$ cat src/rtl/radix4_booth_mul.sv
// Purpose : sequential unsigned DW x DW multiplier, radix-4 (modified Booth) recoding, one digit per cycle.
// Latency : fixed; mulfinish is high in the (DW/2+2)th cycle after the edge that accepts start (18 for DW=32).
// Backpressure: none queued; start is only sampled in IDLE, ignored while mulbusy is high.
//
// Ports:
//   clk          rising-edge clock
//   rst          synchronous active-high reset; aborts any multiply in flight
//   start        request, sampled only in IDLE
//   multiplicand unsigned operand X, captured on the accepting edge
//   multiplier   unsigned operand Y, captured on the accepting edge
//   product      registered X*Y; valid from the FINISH cycle until the next accepted start
//   mulfinish    one-cycle pulse, high in the FINISH state
//   mulbusy      high in the MUL and FINISH states

module radix4_booth_mul #(
    parameter int DW = 32
) (
    input  logic              clk,
    input  logic              rst,
    input  logic              start,
    input  logic [DW-1:0]     multiplicand,
    input  logic [DW-1:0]     multiplier,
    output logic [2*DW-1:0]   product,
    output logic              mulfinish,
    output logic              mulbusy
);

    // Digit count: the multiplier is zero-extended by two bits so the top
    // Booth digit is never negative, which takes DW/2+1 digits.
    localparam int N  = DW / 2 + 1;
    localparam int CW = (N > 1) ? $clog2(N) : 1;
    // Accumulator carries four guard bits so the two's complement partial
    // sums (which can dip negative) never wrap into the product field.
    localparam int AW = 2 * DW + 4;
    // Multiplier window: {2'b00, Y, 1'b0}; the appended zero is Y'[-1].
    localparam int YW = DW + 3;

    localparam logic [CW-1:0] LAST_CNT = CW'(N - 1);

    typedef enum logic [1:0] {
        S_IDLE   = 2'd0,
        S_MUL    = 2'd1,
        S_FINISH = 2'd2
    } state_t;

    state_t         state;
    state_t         state_nxt;

    logic [CW-1:0]  counter;
    logic [AW-1:0]  acc;
    logic [AW-1:0]  acc_nxt;
    // Multiplicand pre-shifted by 2i, so digit i's weight is applied by
    // shifting two places per cycle instead of a barrel shifter.
    logic [AW-1:0]  x_sh;
    // Multiplier window shifted right two places per cycle; bits [2:0]
    // always hold {Y'[2i+1], Y'[2i], Y'[2i-1]} for the current digit.
    logic [YW-1:0]  y_win;

    logic [2:0]     triplet;
    logic           dig_zero;
    logic           dig_two;
    logic           dig_neg;
    logic [AW-1:0]  pp_mag;
    logic           last_digit;

    assign triplet    = y_win[2:0];
    assign last_digit = (counter == LAST_CNT);

    // ------------------------------------------------------------------
    // Booth digit decode
    //   000,111 -> 0   001,010 -> +1   011 -> +2   100 -> -2   101,110 -> -1
    // ------------------------------------------------------------------
    always_comb begin
        dig_zero = 1'b0;
        dig_two  = 1'b0;
        dig_neg  = 1'b0;
        case (triplet)
            3'b000, 3'b111: dig_zero = 1'b1;
            3'b001, 3'b010: begin
                dig_two = 1'b0;
                dig_neg = 1'b0;
            end
            3'b011: dig_two = 1'b1;
            3'b100: begin
                dig_two = 1'b1;
                dig_neg = 1'b1;
            end
            3'b101, 3'b110: dig_neg = 1'b1;
            default: dig_zero = 1'b1;
        endcase
    end

    // Partial product magnitude |digit| * X * 4^i, then add or subtract.
    always_comb begin
        pp_mag = '0;
        if (!dig_zero) begin
            pp_mag = dig_two ? (x_sh << 1) : x_sh;
        end
        acc_nxt = dig_neg ? (acc - pp_mag) : (acc + pp_mag);
    end

    // ------------------------------------------------------------------
    // FSM: state register
    // ------------------------------------------------------------------
    always_ff @(posedge clk) begin
        if (rst) begin
            state <= S_IDLE;
        end else begin
            state <= state_nxt;
        end
    end

    // ------------------------------------------------------------------
    // FSM: next-state logic
    // ------------------------------------------------------------------
    always_comb begin
        state_nxt = state;
        case (state)
            S_IDLE:   if (start) state_nxt = S_MUL;
            S_MUL:    if (last_digit) state_nxt = S_FINISH;
            S_FINISH: state_nxt = S_IDLE;
            default:  state_nxt = S_IDLE;
        endcase
    end

    // ------------------------------------------------------------------
    // FSM: outputs
    // ------------------------------------------------------------------
    always_comb begin
        mulfinish = 1'b0;
        mulbusy   = 1'b0;
        case (state)
            S_MUL:    mulbusy = 1'b1;
            S_FINISH: begin
                mulbusy   = 1'b1;
                mulfinish = 1'b1;
            end
            default: begin
                mulfinish = 1'b0;
                mulbusy   = 1'b0;
            end
        endcase
    end

    // ------------------------------------------------------------------
    // Datapath
    // ------------------------------------------------------------------
    always_ff @(posedge clk) begin
        if (rst) begin
            counter <= '0;
            acc     <= '0;
            x_sh    <= '0;
            y_win   <= '0;
            product <= '0;
        end else begin
            case (state)
                S_IDLE: begin
                    if (start) begin
                        x_sh    <= {{(AW - DW){1'b0}}, multiplicand};
                        y_win   <= {2'b00, multiplier, 1'b0};
                        acc     <= '0;
                        counter <= '0;
                    end
                end
                S_MUL: begin
                    acc   <= acc_nxt;
                    x_sh  <= x_sh << 2;
                    y_win <= y_win >> 2;
                    if (last_digit) begin
                        // Loaded on the edge entering FINISH so product is
                        // already valid while mulfinish is high.
                        product <= acc_nxt[2*DW-1:0];
                    end else begin
                        counter <= counter + CW'(1);
                    end
                end
                default: begin
                    counter <= counter;
                end
            endcase
        end
    end

endmodule

$ cat config.mk
export PLATFORM = asap7
export DESIGN_NAME = radix4_booth_mul
export DESIGN_NICKNAME = d
export VERILOG_FILES = /design/src/rtl/radix4_booth_mul.sv
export SDC_FILE = /design/constraint.sdc
export NUM_CORES = 1
export LEC_CHECK = 0
export BUFFER_PORTS_ARGS = -buffer_cell BUFx3_ASAP7_75t_R
export CELL_PAD_IN_SITES_DETAIL_PLACEMENT = 0
export CELL_PAD_IN_SITES_GLOBAL_PLACEMENT = 2
export CORE_MARGIN = 1.5
export CORE_UTILIZATION = 38
export CORNER = TC
export DETAILED_ROUTE_END_ITERATION = 10
export GPL_ROUTABILITY_DRIVEN = 0
export PLACE_DENSITY_LB_ADDON = 0.1
export SETUP_SLACK_MARGIN = 30.0
export SYNTH_ARGS = -nofsm -noshare
export SYNTH_HDL_FRONTEND = slang
export SYNTH_SLANG_ARGS = --single-unit
$ cat constraint.sdc
# times in ps, capacitances in fF
create_clock -name clk -period 650 [get_ports clk]
set_clock_uncertainty 20 [all_clocks]
set_input_delay 32.5 -clock clk [delete_from_list [all_inputs] [get_ports clk]]
set_output_delay 32.5 -clock clk [all_outputs]
set_load 0.5 [all_outputs]
## Yosys cells after proc, flatten, opt, wreduce, memory -nomap -nowiden

Index checks and enable logic that the tools add are counted.

- $lt $le $gt $ge: 0
- Multiplexer cells: 20
- $add $sub $neg: 3
- Eq/ne operators: 11
- Shift operators: 0
- Reductions and logical operators: 11
- Div/mod/pow operators: 0
- Bitwise operators: 0
- $mul: 0

Operators by type and width:

| operator | count |
|---|---|
| $mux W68 | 5 |
| $pmux W68 S2 | 2 |
| $pmux W35 S2 | 1 |
| $add A68 B68 Y68 | 1 |
| $sub A68 B68 Y68 | 1 |
| $mux W35 | 1 |
| $eq A3 B3 Y1 const B | 4 |
| $mux W5 | 2 |
| $pmux W5 S2 | 1 |
| $ne A2 B2 Y1 const B | 3 |
| $reduce_and A2 Y1 | 3 |
| $reduce_or A2 Y1 | 3 |
| $add A5 B1 Y5 const B | 1 |
| $eq A5 B5 Y1 const B | 1 |
| $mux W1 | 5 |
| $mux W2 | 2 |
| $pmux W2 S2 | 1 |
| $eq A3 B2 Y1 const B | 1 |
| $logic_not A3 Y1 | 1 |
| $reduce_and A3 Y1 | 1 |
| $reduce_or A3 Y1 | 1 |
| $eq A2 B1 Y1 const B | 1 |
| $eq A2 B2 Y1 const B | 1 |
| $logic_not A2 Y1 | 1 |
| $reduce_bool A2 Y1 | 1 |

- Register bits: 242
- ROM bits: 0
- Output and inout bits: 66
- Bits in latches: 0
- Memories: 0
- RAM bits: 0
- Bits of input ports: 67

## Longest topological paths before layout

- Word-level depth: 8
- Gate-level depth with buffers: 21
- Depth with buffers taken out: 17

## Worst setup path before layout

Ideal clock, no wire load.

- Path type: register to register
- From: register y_win[2]
- To: register acc[57]
- Arrival time: 674.9 ps
- Cell stages (with the launch flop): 21
- Buffers on the path: 5
- Setup time: 19.8 ps
- Slack: -64.7 ps
- Path through: DFFHQNx1 BUFx3 INVx2 BUFx2 BUFx2 BUFx2 BUFx2 OA211x2 AO21x1 FAx1 FAx1 OA33x2 MAJx2 MAJx2 OA211x2 OA31x2 OR5x1 OA211x2 NAND2x1 XNOR2x2 OAI22x1

- Cells in the longest elaborated chain, start to end: 8
- Elaborated cells on any way between the ends: 18
- Classes of those cells: 2 x add/sub; 5 x eq/ne; 7 x mux; 4 x reduce/logical

Ends and longest elaborated chain:

| element | line | source |
|---|---|---|
| from (decl) | 57 | `logic [YW-1:0] y_win;` |
| from (signal assigned) | 160 | `y_win <= {2'b00, multiplier, 1'b0};` |
| from (signal assigned) | 168 | `y_win <= y_win >> 2;` |
| $eq A3 B3 Y1 / $eq A3 B2 Y1 (equally long branches) | 77 | `case (triplet)` |
| $reduce_or A2 Y1 (no source line) | -- |  |
| $mux W1 | 77 |  |
| $mux W68 | 97 | `pp_mag = dig_two ? (x_sh << 1) : x_sh;` |
| $mux W68 | 96 | `if (!dig_zero) begin` |
| $add A68 B68 Y68 / $sub A68 B68 Y68 (equally long branches) | 99 | `acc_nxt = dig_neg ? (acc - pp_mag) : (acc + pp_mag);` |
| $mux W68 (*) | 99 |  |
| $pmux W68 S2 (*) | 156 | `case (state)` |
| to (signal assigned) | 166 | `acc <= acc_nxt;` |
| to (decl) | 50 | `logic [AW-1:0] acc;` |

Mark *: on every way between the ends. The rest lies on a longest branch, timed or not.
A chain may end at the register's enable or synchronous reset.

## Final worst setup path

- From: register y_win[1]
- To: register product[62]

- Cells in the longest elaborated chain, start to end: 7
- Elaborated cells on any way between the ends: 17
- Classes of those cells: 2 x add/sub; 5 x eq/ne; 6 x mux; 4 x reduce/logical

Ends and longest elaborated chain:

| element | line | source |
|---|---|---|
| $eq A3 B3 Y1 / $eq A3 B2 Y1 (equally long branches) | 77 |  |
| $reduce_or A2 Y1 (no source line) | -- |  |
| $mux W1 | 77 |  |
| $mux W68 | 97 |  |
| $mux W68 | 96 |  |
| $add A68 B68 Y68 / $sub A68 B68 Y68 (equally long branches) | 99 |  |
| $mux W68 (*) | 99 |  |
| to (signal assigned) | 172 | `product <= acc_nxt[2*DW-1:0];` |
| to (decl) | 23 | `output logic [2*DW-1:0] product,` |

Marked as above.

==> summary.md <==
| Metric | Value |
|---|---|
| Status | finished, violations left |
| Violated checks | negative setup slack |
| Wire length on M3 | about 4500 um |
| Area used by multi-input combinational logic | around 240 um^2 |
| Die extent in x | ~33 um |
| Proportion of synthesized chip area in sequential cells | 0.204 |
| I/O pin count | approximately 130 |
| Cell depth of the worst setup path | 19 |
| Peak clock frequency supported by timing | about 1400 MHz |
| Final Power | 2.24 mW |
| Total clock buffers created by CTS | 16 |
| Most used DFF post-synth | DFFHQNx1_ASAP7_75t_R |
| Antenna diode count | 0 |
| Highest routing layer actually used | M5 |
| Initial core utilization | 0.382 |
| Proportion of synthesized flip-flops having asynchronous set or reset | 0 |
| Critical Path Fanout Max | 7 |
| Min Clock Period, post-route | 718 ps |
| Worst setup SP type | flip-flop |
| Most frequent CP cell | OR4x1_ASAP7_75t_R |
| M2 routed wirelength after detailed routing | 4820 um |
| Share of post-route cells with drive strength above 1 | 0.552 |
| Origin of the critical flop-to-flop path | y_win[1] |
| Cell type of the slowest stage on the worst timing path | DFFHQNx3_ASAP7_75t_R |
| Data required time of the worst path | 715 ps |
| Insertion delay of the later-clocked pin in the worst-skew pair | ~90 ps |
| Crit-path cells | BUFx6f, NOR2x2, BUFx3, AO21x2, BUFx3, AO31x2, BUFx6f, AND3x1, AND4x1, OA33x2, AND2x2, XNOR2x2, OR4x1, OR4x1, OA221x2, OR4x1, OA211x2, XNOR2x1, OA211x2 |
| Synth Cell Area | between 300 and 400 um^2 |
| Fill count | 4617 |
| Post-Synthesis Net Count | 2740 |
| Launch point of the critical path | y_win[1] |
| Leading cell type in the layout, fill and taps excluded | BUFx3_ASAP7_75t_R |
| Clock Tree Buf Depth | 3 |
| Mean cell area of the mapped netlist | roughly 0.12 um^2 |
| Wire length per cell after detailed routing | 2.72 um |
| Slew Limit Headroom | 0.00323 |
| DRC Markers | 0 |
| Global-route wire length before repair | between 15000 and 20000 um |
| Setup violations, final | between 80 and 90 |
| Pins Over Slew Limit | 0 |
| # rows | 109 |
| Distinct cell type count of the synthesized netlist | 45 |
| Sum of net half-perimeters after detailed placement | 8090 um |
| Cell count after synthesis | 2671 |
| Worst Reg-to-Reg Cells | 19 |
| Number of port buffers | 132 |
| Kind of end point of the critical path | flip-flop |
| Total iterations of the first detailed-routing run | 4 |
| Max-capacitance violation count | 0 |
| Via count of the routed design | approximately 30000 |
| Die Area | ~1100 um^2 |
| Crit path DAT | 783 ps |
| Pwr per Cell Area | ~5300 nW/um^2 |
| Vias per inst | 7.95 |
| Detailed router's first-iteration violation count | 845 |
| Number of nets in the finished design | 3554 |
| Static leakage | 439 nW |
| Commonest cells after routing, fill and taps aside | BUFx3_ASAP7_75t_R (733), DFFHQNx1_ASAP7_75t_R (229), BUFx2_ASAP7_75t_R (209) |
| Final core occ | 0.486 |
| Number of global-route vias before repair | 26200 |
| Final period util | 1.10 |
| Number of synthesized register bits | 232 |
| Clock sink total | ~230 |
| Buffers and inverters on the worst path | 4 |
| VDD IR-drop max | approximately 2.1 mV |
| Unrepaired setup endpoints after global routing | true |
| Transition time at the pin with the least slew margin | 319 ps |
| CP max stage delay | between 70 and 80 ps |
| Clock Root Buffer | BUFx8_ASAP7_75t_R |
| Setup Slack @ Placement | -59.8 ps |
| Synthesis-to-layout area growth | 27.3% |
| Count of H-tree levels built during CTS | 1 |
| Path type of the worst min-delay path | in -> reg |
| Fin. Hold Viols | 0 |
| Number of nets with antenna violations after detailed routing | 0 |
| Total wirelength of the detailed-routed design | 10200 um |
| Hold path cells | 7 |
| Maximum number of pins on one net before global-route repair | 124 |
| WL M4 | 779 um |
| Smallest setup slack after layout | -68.1 ps |
| Synthesis warning total | 1 |
| Gr usage total | 0.111 |
| Post-CTS clock slew at the launch and capture registers of the worst setup and hold paths | 19 ps |
| Worst Path Class, Setup | reg -> reg |
| Height of the die | 32.6 um |
| Total congestion overflow after global routing | 0 |
| Core area | 869 um^2 |
| Largest delay contributor family on the critical path | simple AND/OR/NAND/NOR gates |
| Worst min-delay path startpoint | multiplier[26] |
| CTS tree | built |
| FF/Latch Area | about 68 um^2 |
Yosys cell counts (20+ instances only):
master,count,area (um^2)
AND3x1_ASAP7_75t_R,89,7.79
AOI21x1_ASAP7_75t_R,42,4.90
AO21x1_ASAP7_75t_R,155,13.6
AND2x2_ASAP7_75t_R,94,8.22
DFFHQNx1_ASAP7_75t_R,232,67.7
OR3x1_ASAP7_75t_R,170,14.9
INVx1_ASAP7_75t_R,191,8.35
OR5x1_ASAP7_75t_R,22,2.57
AO221x1_ASAP7_75t_R,20,2.92
AO211x2_ASAP7_75t_R,36,8.40
AND4x1_ASAP7_75t_R,46,4.69
XOR2x2_ASAP7_75t_R,44,7.06
OR2x2_ASAP7_75t_R,69,6.04
OAI21x1_ASAP7_75t_R,39,4.55
AO32x1_ASAP7_75t_R,70,8.16
OA31x2_ASAP7_75t_R,76,16.6
NOR2x1_ASAP7_75t_R,63,5.51
AOI211x1_ASAP7_75t_R,81,14.2
BUFx2_ASAP7_75t_R,206,15.0
NAND2x1_ASAP7_75t_R,190,16.6
MAJx2_ASAP7_75t_R,35,4.59
OR4x1_ASAP7_75t_R,68,6.94
OA21x2_ASAP7_75t_R,156,15.9
OA211x2_ASAP7_75t_R,198,23.1
XNOR2x2_ASAP7_75t_R,111,17.8
OAI22x1_ASAP7_75t_R,38,5.54
final timing paths:
| path | endpoint | slack [ps] |
|---|---|---|
| setup / recovery | product[62] | -68 |
| hold / removal | y_win[27] | 15 |
| setup reg to reg | product[62] | -68 |
| hold reg to reg | x_sh[63] | 33 |
registers in the layout, indices dropped and copies added, names as in the netlist:
name,count
y_win,33
x_sh,64
counter,5
acc,64
state,2
product,64
worst reg2reg max path: cells and delay by family (launching register included):
family                    cells  stage delay [ps]
AOI/OAI and AO/OA             6              212
DFF                           1               80
buffers and inverters         4               97
xor gates and xnor gates      2               61
and+or+nand+nor               7              243
through the flow:
stage | hold WS (ps) | instances | setup TNS [ps] | cell area (um^2)
2_1_floorplan | 19.6 | 2671 | -437 | 333
3_3_place_gp | 32.6 | 3483 | -2394 | 394
3_5_place_dp | 32.9 | 3483 | -2822 | 394
4_1_cts | 3.69 | 3750 | -2788 | 420
5_1_grt | 6.31 | 3768 | -4990 | 423
6_report | 14.9 | 3768 | -3487 | 423
power breakdown:
part / leakage (nW) / internal (mW) / switching [mW]
sequential: 51.6 / 0.465 / 0.0366
combinational: 378 / 0.738 / 0.633
clock: 9.78 / 0.194 / 0.172
total: 439 / 1.40 / 0.841
final cells by class:
cell class | count | share of cell area
clock buffers | 23 | 0.0140
clock inverters | 5 | 0.00179
inverters | 194 | 0.0204
multi-input cells | 2026 | 0.569
flip-flops and latches | 232 | 0.160
well taps | 273 | 0.0188
repair buffers | 1014 | 0.215
repair inverters | 1 | 0.000173
routing by layer:
| layer | vias up | GRT usage |
|---|---|---|
| M7 | - | 0 |
| M6 | 0 | 0 |
| M5 | 0 | 0.00999 |
| M4 | 111 | 0.0183 |
| M3 | 1468 | 0.204 |
| M2 | 16800 | 0.306 |
| M1 | 11600 | - |
cell families (layout without fill, tap and decap cells):
logic type | count (synthesis) | after routing | synth area share
AO/OA/AOI/OAI | 986 | 987 | 0.395
AND/OR/NAND/NOR | 845 | 845 | 0.236
buffers and inverters | 414 | 1237 | 0.0750
flip-flops | 232 | 232 | 0.204
XOR/XNOR | 157 | 157 | 0.0759
adder cells (fa/ha/maj) | 37 | 37 | 0.0151
repair_timing:
item	CTS	global route
hold buffers	206	0
setup buffers	28	17
gates cloned	5	0
pin swaps	70	28
endpoints found under the hold margin	83	0
resized for setup	32	13
endpoints found under the setup margin	99	104
No activity file was read; power rests on OpenSTA's default activity.
